==> src/rtl/instr_fetch_pkg.sv <==
// Shared definitions for the instruction fetch stage: FSM states, instruction
// field positions and PC arithmetic.
package instr_fetch_pkg;

   typedef enum logic [1:0] {
      ST_IDLE    = 2'd0,
      ST_FETCH   = 2'd1,
      ST_HOLD    = 2'd2,
      ST_DISCARD = 2'd3
   } state_t;

   localparam int OPCODE_MSB = 31;
   localparam int OPCODE_LSB = 26;
   localparam int RS_MSB     = 25;
   localparam int RS_LSB     = 21;
   localparam int RT_MSB     = 20;
   localparam int RT_LSB     = 16;
   localparam int IMM_MSB    = 15;
   localparam int IMM_LSB    = 0;

   localparam int PC_STEP_DEFAULT = 4;

   // 32-bit add; the carry out is dropped so the PC wraps modulo 2^32
   function automatic logic [31:0] pc_add(input logic [31:0] pc, input logic [31:0] step);
      return pc + step;
   endfunction

endpackage

==> src/rtl/instr_fetch.sv <==
// Single-entry instruction fetch stage: requests words from instruction memory,
// buffers one instruction for decode and handles redirects mid-request.
module instr_fetch
   import instr_fetch_pkg::*;
#(
   parameter logic [31:0] RESET_PC = 32'h0000_0000,
   parameter int          PC_STEP  = PC_STEP_DEFAULT
) (
   input  logic        clk,
   input  logic        rst_n,
   output logic        imem_req,
   output logic [31:0] imem_addr,
   input  logic        imem_ack,
   input  logic [31:0] imem_rdata,
   input  logic        redirect_valid,
   input  logic [31:0] redirect_pc,
   output logic        out_valid,
   input  logic        out_ready,
   output logic [31:0] out_pc,
   output logic [5:0]  out_opcode,
   output logic [4:0]  out_rs,
   output logic [4:0]  out_rt,
   output logic [15:0] out_imm16
);

   state_t      state_r, state_s;
   logic [31:0] pc_r, pc_s;
   logic [31:0] tgt_r, tgt_s;
   logic [31:0] instr_r, instr_s;
   logic [31:0] out_pc_r, out_pc_s;
   logic        out_valid_r, out_valid_s;
   logic        imem_req_r, imem_req_s;

   // Next-state, PC, redirect target and output-buffer logic
   always_comb begin
      state_s     = state_r;
      pc_s        = pc_r;
      tgt_s       = tgt_r;
      instr_s     = instr_r;
      out_pc_s    = out_pc_r;
      out_valid_s = out_valid_r;
      case (state_r)
         ST_IDLE: begin
            state_s = ST_FETCH;
            if (redirect_valid) begin
               pc_s = redirect_pc;
            end else begin
               pc_s = pc_r;
            end
         end
         ST_FETCH: begin
            if (redirect_valid) begin
               if (imem_ack) begin
                  pc_s = redirect_pc;
               end else begin
                  // Request already issued at the old PC; wait for it to drain
                  tgt_s   = redirect_pc;
                  state_s = ST_DISCARD;
               end
            end else if (imem_ack) begin
               instr_s     = imem_rdata;
               out_pc_s    = pc_r;
               pc_s        = pc_add(pc_r, 32'(PC_STEP));
               out_valid_s = 1'b1;
               state_s     = ST_HOLD;
            end else begin
               state_s = ST_FETCH;
            end
         end
         ST_DISCARD: begin
            if (redirect_valid) begin
               if (imem_ack) begin
                  pc_s    = redirect_pc;
                  state_s = ST_FETCH;
               end else begin
                  tgt_s = redirect_pc;
               end
            end else if (imem_ack) begin
               pc_s    = tgt_r;
               state_s = ST_FETCH;
            end else begin
               state_s = ST_DISCARD;
            end
         end
         ST_HOLD: begin
            if (redirect_valid) begin
               out_valid_s = 1'b0;
               pc_s        = redirect_pc;
               state_s     = ST_FETCH;
            end else if (out_ready) begin
               out_valid_s = 1'b0;
               state_s     = ST_FETCH;
            end else begin
               state_s = ST_HOLD;
            end
         end
         default: begin
            state_s = ST_IDLE;
         end
      endcase
      imem_req_s = (state_s == ST_FETCH) || (state_s == ST_DISCARD);
   end

   // State and output registers; reset abandons any outstanding transaction
   always_ff @(posedge clk or negedge rst_n) begin
      if (!rst_n) begin
         state_r     <= ST_IDLE;
         pc_r        <= RESET_PC;
         tgt_r       <= 32'h0000_0000;
         instr_r     <= 32'h0000_0000;
         out_pc_r    <= 32'h0000_0000;
         out_valid_r <= 1'b0;
         imem_req_r  <= 1'b0;
      end else begin
         state_r     <= state_s;
         pc_r        <= pc_s;
         tgt_r       <= tgt_s;
         instr_r     <= instr_s;
         out_pc_r    <= out_pc_s;
         out_valid_r <= out_valid_s;
         imem_req_r  <= imem_req_s;
      end
   end

   assign imem_req   = imem_req_r;
   assign imem_addr  = pc_r;
   assign out_valid  = out_valid_r;
   assign out_pc     = out_pc_r;
   assign out_opcode = instr_r[OPCODE_MSB:OPCODE_LSB];
   assign out_rs     = instr_r[RS_MSB:RS_LSB];
   assign out_rt     = instr_r[RT_MSB:RT_LSB];
   assign out_imm16  = instr_r[IMM_MSB:IMM_LSB];

endmodule

==> config.mk <==
export PLATFORM = ihp-sg13g2
export DESIGN_NAME = instr_fetch
export DESIGN_NICKNAME = d
export VERILOG_FILES = /design/src/rtl/instr_fetch_pkg.sv /design/src/rtl/instr_fetch.sv
export SDC_FILE = /design/constraint.sdc
export NUM_CORES = 1
export LEC_CHECK = 0
export BUFFER_PORTS_ARGS = -buffer_cell sg13g2_buf_2
export CAP_MARGIN = 20
export CELL_PAD_IN_SITES_DETAIL_PLACEMENT = 0
export CELL_PAD_IN_SITES_GLOBAL_PLACEMENT = 1
export CORE_AREA = 20 20 191 194
export CTS_CLUSTER_DIAMETER = 150
export DETAILED_ROUTE_END_ITERATION = 16
export DIE_AREA = 0 0 211 214
export GPL_ROUTABILITY_DRIVEN = 0
export PLACE_DENSITY = 0.81
export SYNTH_ARGS = -nofsm -noshare
export SYNTH_HDL_FRONTEND = slang
export SYNTH_SLANG_ARGS = --single-unit
==> constraint.sdc <==
create_clock -name clk -period 3.3 [get_ports clk]
set_input_delay 0.165 -clock clk [delete_from_list [all_inputs] [get_ports clk]]
set_output_delay 0.165 -clock clk [all_outputs]
set_load 0.005 [all_outputs]
==> results of run 1 <==
layout make-up:
class	count	area, µm²
Clock inverter	3	16.3
Inverter	18	98.0
Sequential cell	131	6420
Clock buffer	49	1500
Fill cell	1545	13600
Timing Repair Buffer	289	2960
Multi-Input combinational cell	371	4390
worst paths after layout:
path | from | to | cells after the start
max reg2reg | imem_addr[10]$_DFFE_PN0P_ | imem_addr[21]$_DFFE_PN0P_ | 6
max in group asynchronous | rst_n | tgt_r[31]$_DFFE_PN0P_ | 5
min | redirect_pc[25] | tgt_r[25]$_DFFE_PN0P_ | 2
min in group asynchronous | rst_n | tgt_r[13]$_DFFE_PN0P_ | 2
min reg2reg | out_pc[28]$_DFFE_PN0P_ | out_pc[28]$_DFFE_PN0P_ | 2
max | imem_addr[10]$_DFFE_PN0P_ | imem_addr[21]$_DFFE_PN0P_ | 6
stage by stage:
| step | instances | area, µm² |
|---|---|---|
| 2_1_floorplan | 571 | 11400 |
| 3_3_place_gp | 747 | 12800 |
| 3_5_place_dp | 747 | 12800 |
| 4_1_cts | 851 | 15200 |
| 5_1_grt | 861 | 15400 |
| 6_report | 861 | 15400 |
kinds of logic after synthesis:
kind of cell           share of synthesized area
AO/OA/AOI/OAI                              0.113
multiplexers                               0.130
AND/OR/NAND/NOR                            0.138
flip-flops                                 0.561
XOR/XNOR                                 0.00254
buffers and inverters                     0.0552
what timing repair did:
item | CTS | global route
hold buffers | 52 | 10
endpoints found under the hold margin | 56 | 11
gates resized for setup | 0 | 0
state kept, by name (all words and copies together) (netlist names):
register	flops
imem_addr	32
instr_r	32
out_pc	32
tgt_r	32
state_r	2
out_valid	1
power by group through the flow:
stage / combinational [mW] / clock (mW) / sequential (mW)
2_1_floorplan: 0.434 / 0 / 2.88
3_3_place_gp: 0.854 / 0 / 2.94
3_5_place_dp: 0.856 / 0 / 2.96
4_1_cts: 0.901 / 2.04 / 2.94
5_1_grt: 0.996 / 2.13 / 2.99
6_report: 0.910 / 2.03 / 2.95
routing by layer:
layer | share of wire | vias to the layer above
Metal1 | - | 2770
Metal2 | 0.49 | 2655
Metal3 | 0.48 | 140
Metal4 | 0.028 | 0
Metal5 | 0 | -
placed cells by master, fill, tap and decap left out, types with 2 or more instances in the layout:
cell type / n
a21o_1: 7
a21oi_1: 17
a221oi_1: 20
a22oi_1: 24
and2_1: 10
and3_1: 7
and4_1: 6
buf_1: 61
buf_16: 16
buf_2: 166
buf_8: 33
dfrbpq_1: 131
dlygate4sd3_1: 62
inv_1: 21
mux2_1: 81
nand2_1: 42
nand2b_1: 9
nand3_1: 16
nand4_1: 17
nor2_1: 13
nor2_2: 2
nor2b_1: 8
nor2b_2: 2
nor3_1: 8
nor4_1: 4
nor4_2: 2
o21ai_1: 55
or2_1: 7
or3_1: 3
or4_1: 6
xnor2_1: 2
==> impl_metrics.json, run 1 <==
{
  "status": "finished with violations",
  "violations": "fanout limit",
  "maxSlewViolCount": 0,
  "intPower_mw": 4.65,
  "grt_max_degree": 17,
  "reg2reg_slack_ns": 1.62,
  "dp_slack_ns": 1.62,
  "placementRows": 45,
  "p_leak_nw": 983,
  "dr_total_vias": 5565,
  "critPathSlowestCell": "nand4_1",
  "routed_wirelength_mm": 30.2,
  "synth.area.top_cells": "dfrbpq_1 56%, mux2_1 13%, o21ai_1 4.4%",
  "fp.dieH_um": 214,
  "initial_utilization": 0.394,
  "synth_common_cells": "131 x dfrbpq_1, 81 x mux2_1, 55 x o21ai_1, 42 x nand2_1, 30 x buf_2",
  "critPathBufInv": 1,
  "cts_root_buffer": "buf_8",
  "crit_path_max_fanout": 7,
  "p_switching_mw": 1.24,
  "maxCapViolCount": 0,
  "cts_tree": "done",
  "cts_buffers": 49,
  "synth-seq-cells": 131,
  "worst_hold_slack_ns": 0.0253,
  "drtIter0Drc": 339,
  "dieWidth_um": 211,
  "clock_path_buffers": 3,
  "power_frac_clock": 0.345,
  "die_area_um2": 45200,
  "antenna_found_initial": 0,
  "switching_share": 0.211,
  "worstPathCellList": "nand4_1 -> nor4_2 -> buf_1 -> nand2_1 -> or4_1 -> nand3_1",
  "overflow": 0,
  "clkSinkCount": 131,
  "post_drt_wl_per_cell_um": 35.0,
  "metal3_usage": 0.148,
  "core-area_um2": 29000,
  "final_util": 0.531,
  "final_min_period_over_clock_period": 0.510,
  "worst-endpoint-required_ns": 3.54,
  "drive_gt1_frac": 0.260,
  "worstPathArrival_ns": 1.92,
  "use_metal2": 0.206,
  "slew_headroom": 0.788,
  "cpLargestDelayFamily": "simple AND/OR/NAND/NOR gates",
  "worst_pin_slew_ns": 0.532,
  "fin_tns_setup_ns": 0,
  "total_power_mw": 5.89,
  "gr-usage-all-layers": 0.0876,
  "end_kind": "flop",
  "post-synth-top-count-cell": "dfrbpq_1",
  "final.min_clock_period_ns": 1.68,
  "use_metal4": 0.00288,
  "top_usage_layer": "Metal2",
  "finalSetupViolations": 0,
  "wirelength_metal2_mm": 14.8,
  "synth_top_area_share": 0.561,
  "final_hold_viol_count": 0,
  "hp-class": "input port to flop",
  "max_stage_delay_ns": 0.36,
  "viasPerCell": 6.46,
  "clkTransAtPathRegs_ns": 0.03,
  "grt_pass1_wl_mm": 44.2,
  "postSynthAreaPerCell_um2": 20.0,
  "p_per_area_nw_per_um2": 383,
  "syn_to_final_growth_pct": 34.5,
  "syn-cell-area_um2": 11400,
  "synth_warnings": 1,
  "rsz0062_at_grt": "no",
  "cp-start-kind": "flop",
  "port_buffers": 166,
  "fin_ws_ns": 1.62,
  "drc_errors": 0,
  "insertion_delay_ns": 0.38,
  "yosysTopAreaCell": "dfrbpq_1",
  "max-vdd-ir-drop_mv": 5.91,
  "first_global_vias": 5889,
  "pwr-share-comb": 0.154,
  "ant_nets": 0,
  "synth_ff_type": "dfrbpq_1",
  "syn_nets": 640,
  "fin_skew_ns": 0.0201,
  "crit_type": "flop to flop",
  "synthCells": 571,
  "drv_fanout": 1,
  "synth_cell_type_count": 33,
  "dp_hpwl_mm": 21.9,
  "yosysSeqAreaShare": 0.561,
  "htree_num_levels": 5,
  "wl_metal4_um": 833,
  "seqPwrFrac": 0.500,
  "n_tap_cell": 0,
  "drt-pass1-iter-count": 5,
  "wl_metal3_mm": 14.5,
  "fmax_ghz": 0.594,
  "postCtsSetupRepairBufs": 0,
  "antenna_cells": 0,
  "nets": 929,
  "num_io_pins": 167
}
Note: power is estimated with default switching activity, not from simulation.
==> run 2, diff against run 1 <==
PLACE_DENSITY = 0.84   (was 0.81)
clock period = 1.4 ns   (was 3.3 ns; I/O delays follow)
==> impl_metrics.json, run 2 (synthesized netlist as in run 1, its figures left out) <==
{
  "crit_path_max_fanout": 8,
  "antenna_found_initial": 0,
  "drv_fanout": 1,
  "finalSetupViolations": 0,
  "final_hold_viol_count": 0,
  "fp.dieH_um": 214,
  "die_area_um2": 45200,
  "min_path_cells": 4,
  "grt_pass1_wl_mm": 45.2,
  "regToRegStartpoint": "state_r[0]$_DFF_PN0_",
  "wl_metal3_mm": 13.9,
  "seqPwrFrac": 0.489,
  "cpLargestDelayFamily": "compound AO/OA/AOI/OAI gates",
  "mostFrequentLayoutCell": "buf_2",
  "p_switching_mw": 2.90,
  "status": "finished with violations",
  "reg2reg_slack_ns": 0.07,
  "fmax_ghz": 0.751,
  "max-vdd-ir-drop_mv": 19.2,
  "htree_num_levels": 5,
  "worstPathArrival_ns": 1.56,
  "mostFrequentLayoutCells": "182 x buf_2, 131 x dfrbpq_1, 83 x buf_1",
  "worst-endpoint-required_ns": 1.63,
  "hold-path-endpoint": "imem_addr[28]$_DFFE_PN0P_",
  "initial_utilization": 0.394,
  "gr-usage-all-layers": 0.0884,
  "pwr-share-comb": 0.169,
  "drt-pass1-iter-count": 5,
  "grt_max_degree": 17,
  "r2r_end": "imem_addr[29]$_DFFE_PN0P_",
  "wirelength_metal2_mm": 14.8,
  "multi_input_area_um2": 4390,
  "num_io_pins": 167,
  "core-area_um2": 29000,
  "switching_share": 0.208,
  "cts_root_buffer": "buf_8",
  "p_per_area_nw_per_um2": 877,
  "maxCapViolCount": 0,
  "drive_gt1_frac": 0.272,
  "viasPerCell": 6.25,
  "slew_headroom": 0.819,
  "overflow": 0,
  "post_drt_wl_per_cell_um": 32.7,
  "cts_tree": "done",
  "rr_worst_depth": 5,
  "hp-class": "input port to flop",
  "fin_skew_ns": 0.00452,
  "max_stage_delay_ns": 0.37,
  "highest_layer": "Metal5",
  "antenna_cells": 0,
  "maxSlewViolCount": 0,
  "startpoint": "state_r[0]$_DFF_PN0_",
  "fin_ws_ns": 0.0678,
  "n_tap_cell": 0,
  "ant_nets": 0,
  "critPathSlowestCell": "a21oi_1",
  "timing.critical_path.mode_cell": "a221oi_1",
  "worstPathCellList": "buf_1 -> nor2b_1 -> a21oi_1 -> a221oi_1 -> a221oi_1",
  "crit_type": "flop to flop",
  "clkTransAtPathRegs_ns": 0.02,
  "total_power_mw": 13.9,
  "nets": 979,
  "end_kind": "flop",
  "clock_path_buffers": 3,
  "violations": "fanout limit",
  "syn_to_final_growth_pct": 39.0,
  "dp_hpwl_mm": 21.7,
  "first_global_vias": 6094,
  "dieWidth_um": 211,
  "clkSinkCount": 131,
  "power_frac_clock": 0.341,
  "placementRows": 45,
  "final.min_clock_period_ns": 1.33,
  "critPathBufInv": 1,
  "p_leak_nw": 963,
  "drtIter0Drc": 353,
  "hold_start": "imem_ack",
  "insertion_delay_ns": 0.36,
  "n_fill_cell": 1495,
  "cp-start-kind": "flop",
  "cts_buffers": 49,
  "regArea_um2": 6420,
  "dp_slack_ns": 0.0269,
  "intPower_mw": 11.0,
  "drc_errors": 0,
  "final_min_period_over_clock_period": 0.952,
  "dr_total_vias": 5696,
  "routed_wirelength_mm": 29.8,
  "worst_pin_slew_ns": 0.453,
  "wl_metal4_mm": 1.08,
  "port_buffers": 166
}
## run 2: cell count changes in the layout (fill, tap and decap cells not counted), sizes merged
cell	previous run	this run
dlygate4sd3	62	66
buf	276	322
## run 2: worst register-to-register path: stages, from the launching register on
cell      delay [ns]
dfrbpq_1        0.24
buf_1           0.16
nor2b_1         0.08
a21oi_1         0.37
a221oi_1        0.19
a221oi_1        0.15
## run 2: area by class of cell
| type | instances | area share |
|---|---|---|
| Inverter | 18 | 0.00616 |
| Timing Repair Buffer | 339 | 0.219 |
| Multi-Input combinational cell | 371 | 0.276 |
| Clock inverter | 3 | 0.00103 |
| Clock buffer | 49 | 0.0946 |
| Sequential cell | 131 | 0.404 |
## run 2: metrics by stage
stage,utilization,cells,instance area (µm²),hold slack [ns],TNS (ns)
3_3_place_gp,0.457,789,13300,0.260,0
2_1_floorplan,-,571,11400,0.167,0
5_1_grt,0.548,911,15900,0.0865,-0.0575
4_1_cts,0.547,907,15900,0.0542,0
6_report,0.548,911,15900,0.0725,0
3_5_place_dp,0.457,789,13300,0.260,0
## run 2: power groups by stage
stage                     combinational [mW]  clock [mW]  sequential, mW
final                                   2.36        4.76            6.82
after global routing                    2.60        5.00            6.91
after CTS                               2.36        4.79            6.82
after detailed placement                2.23           0            6.84
after global placement                  2.21           0            6.82
after floorplan                         1.02           0            6.80
## run 2: worst max-delay path by stage
stage,to,slack (ns),cells past startpoint
finish,imem_addr[29]$_DFFE_PN0P_,0.07,5
global route,imem_addr[11]$_DFFE_PN0P_,-0.03,7
CTS,imem_addr[13]$_DFFE_PN0P_,0.002,5
detailed placement,imem_addr[13]$_DFFE_PN0P_,0.03,5
global placement,imem_addr[13]$_DFFE_PN0P_,0.03,5
floorplan,imem_addr[31]$_DFFE_PN0P_,0.12,8
## run 2: what timing repair did
| action | in CTS | in global routing |
|---|---|---|
| setup buffers | 0 | 4 |
| setup endpoints to repair | 0 | 17 |
| hold buffers | 66 | 0 |
| hold endpoints to repair | 88 | 0 |
| gates resized for setup | 0 | 2 |
## run 2: layer usage
layer,up-vias,track usage
Metal2,2651,0.211
Metal3,173,0.147
Metal4,2,0.00338
Metal5,-,0
Metal1,2870,-
==> run 3, diff against run 2 <==
==> constraint.sdc (replaced) <==
create_clock -name clk -period 1.4 [get_ports clk]
set_input_delay 0.28 -clock clk [delete_from_list [all_inputs] [get_ports clk]]
set_output_delay 0.28 -clock clk [all_outputs]
set_load 0.005 [all_outputs]
==> impl_metrics.json, run 3 (synthesized netlist as in run 1, its figures left out) <==
{
  "status": "finished with violations",
  "violations": "fanout limit",
  "dp_cells": 810,
  "drc_errors": 0,
  "n_tap_cell": 0,
  "num_io_pins": 167,
  "clock_path_buffers": 3,
  "initial_utilization": 0.394,
  "maxCapViolCount": 0,
  "nets": 930,
  "dp_hpwl_mm": 22.1,
  "final_min_period_over_clock_period": 0.926,
  "fin_skew_ns": 0.0277,
  "antenna_cells": 0,
  "place_area_um2": 13400,
  "final.min_clock_period_ns": 1.30,
  "placementRows": 45,
  "drive_gt1_frac": 0.296,
  "critPathSlowestCell": "nor4_2",
  "ant_nets": 0,
  "worst_pin_slew_ns": 0.283,
  "drtIter0Drc": 308,
  "hp-class": "input port to flop",
  "post_drt_wl_per_cell_um": 32.2,
  "dr_total_vias": 5453,
  "routed_wirelength_mm": 27.7,
  "maxSlewViolCount": 0,
  "viasPerCell": 6.33,
  "ctsHoldBuffers": 0,
  "crit_type": "flop to flop",
  "drt-pass1-iter-count": 4,
  "mostFrequentLayoutCells": "187 x buf_2, 131 x dfrbpq_1, 93 x buf_1",
  "cp-start-kind": "flop",
  "design_area_um2": 15000,
  "total_power_mw": 13.8,
  "cts_root_buffer": "buf_8",
  "slew_headroom": 0.887,
  "worstPathArrival_ns": 1.52,
  "port_buffers": 166,
  "cts_resized": 0,
  "cts_tree": "done",
  "worstPathCellList": "nand4_1 -> buf_2 -> buf_2 -> nor4_2 -> nand3_1 -> a21o_1 -> a22oi_1",
  "max_stage_delay_ns": 0.26,
  "postCtsSetupRepairBufs": 0,
  "worst-endpoint-required_ns": 1.63,
  "syn_to_final_growth_pct": 30.8,
  "clkSinkCount": 131,
  "reg2reg_slack_ns": 0.10,
  "timing.critical_path.mode_cell": "buf_2",
  "p_leak_nw": 991,
  "cts_buffers": 49,
  "p_per_area_nw_per_um2": 923,
  "final_hold_viol_count": 0,
  "first_global_vias": 5794,
  "fmax_ghz": 0.771,
  "clkTransAtPathRegs_ns": 0.02,
  "overflow": 0,
  "fin_tns_setup_ns": 0,
  "grt_max_degree": 17,
  "antenna_found_initial": 0,
  "mostFrequentLayoutCell": "buf_2",
  "insertion_delay_ns": 0.38,
  "max-vdd-ir-drop_mv": 36.7,
  "gr-usage-all-layers": 0.0820,
  "rsz0062_at_grt": "no",
  "fin_cells": 862,
  "dieWidth_um": 211,
  "n_fill_cell": 1619,
  "end_kind": "flop",
  "finalSetupViolations": 0,
  "final_util": 0.516,
  "htree_num_levels": 5,
  "die_area_um2": 45200,
  "drv_fanout": 1,
  "core-area_um2": 29000,
  "grt_pass1_wl_mm": 41.7,
  "fp.dieH_um": 214,
  "crit_path_max_fanout": 5
}
[run 3: cell count changes in the layout (fill, tap and decap cells not counted), sizes merged]
cell and delta:
buf +17, dlygate4sd3 -66
[run 3: layout make-up]
| cell class | count | area (µm²) | area share |
|---|---|---|---|
| repair buffers | 290 | 2530 | 0.169 |
| inverters | 18 | 98.0 | 0.00655 |
| flip-flops and latches | 131 | 6420 | 0.429 |
| multi-input cells | 371 | 4390 | 0.293 |
| clock buffers | 49 | 1500 | 0.101 |
| clock inverters | 3 | 16.3 | 0.00109 |
[run 3: routing by layer]
layer / part of all wire / wire (µm) / global-route usage / vias to the layer above
Metal1: - / - / - / 2768
Metal2: 0.48 / 13400 / 0.194 / 2564
Metal3: 0.49 / 13600 / 0.140 / 119
Metal4: 0.028 / 789 / 0.000298 / 2
Metal5: 0.00011 / 3 / 0 / -
[run 3: power by group]
part           internal, mW  switching (mW)  total (mW)
combinational          1.17            1.09        2.26
sequential             6.40           0.388        6.79
clock                  3.39            1.36        4.75
total                  11.0            2.84        13.8
[run 3: metrics by stage]
step | setup WS (ns) | hold WS [ns]
global placement | 0.0892 | 0.273
floorplan | 0.123 | 0.261
CTS | 0.104 | 0.0720
detailed placement | 0.0423 | 0.275
finish | 0.103 | 0.0948
global route | 0.00455 | 0.00766
[run 3: final timing paths]
kind | startpoint | end | cells past startpoint
worst max-delay path | imem_addr[3]$_DFFE_PN0P_ | imem_addr[28]$_DFFE_PN0P_ | 7
worst min-delay path | imem_rdata[27] | instr_r[27]$_DFFE_PN0P_ | 2
worst max register to register | imem_addr[3]$_DFFE_PN0P_ | imem_addr[28]$_DFFE_PN0P_ | 7
worst min register to register | out_pc[16]$_DFFE_PN0P_ | out_pc[16]$_DFFE_PN0P_ | 2
max in group asynchronous | rst_n | imem_addr[4]$_DFFE_PN0P_ | 3
min in group asynchronous | rst_n | out_pc[27]$_DFFE_PN0P_ | 1
[run 3: worst max-delay path, delay by kind of cell (launching register included)]
kind | cells | cell delay [ns]
flip-flops | 1 | 0.19
AO/OA/AOI/OAI | 2 | 0.22
AND/OR/NAND/NOR | 3 | 0.53
buffers and inverters | 2 | 0.23
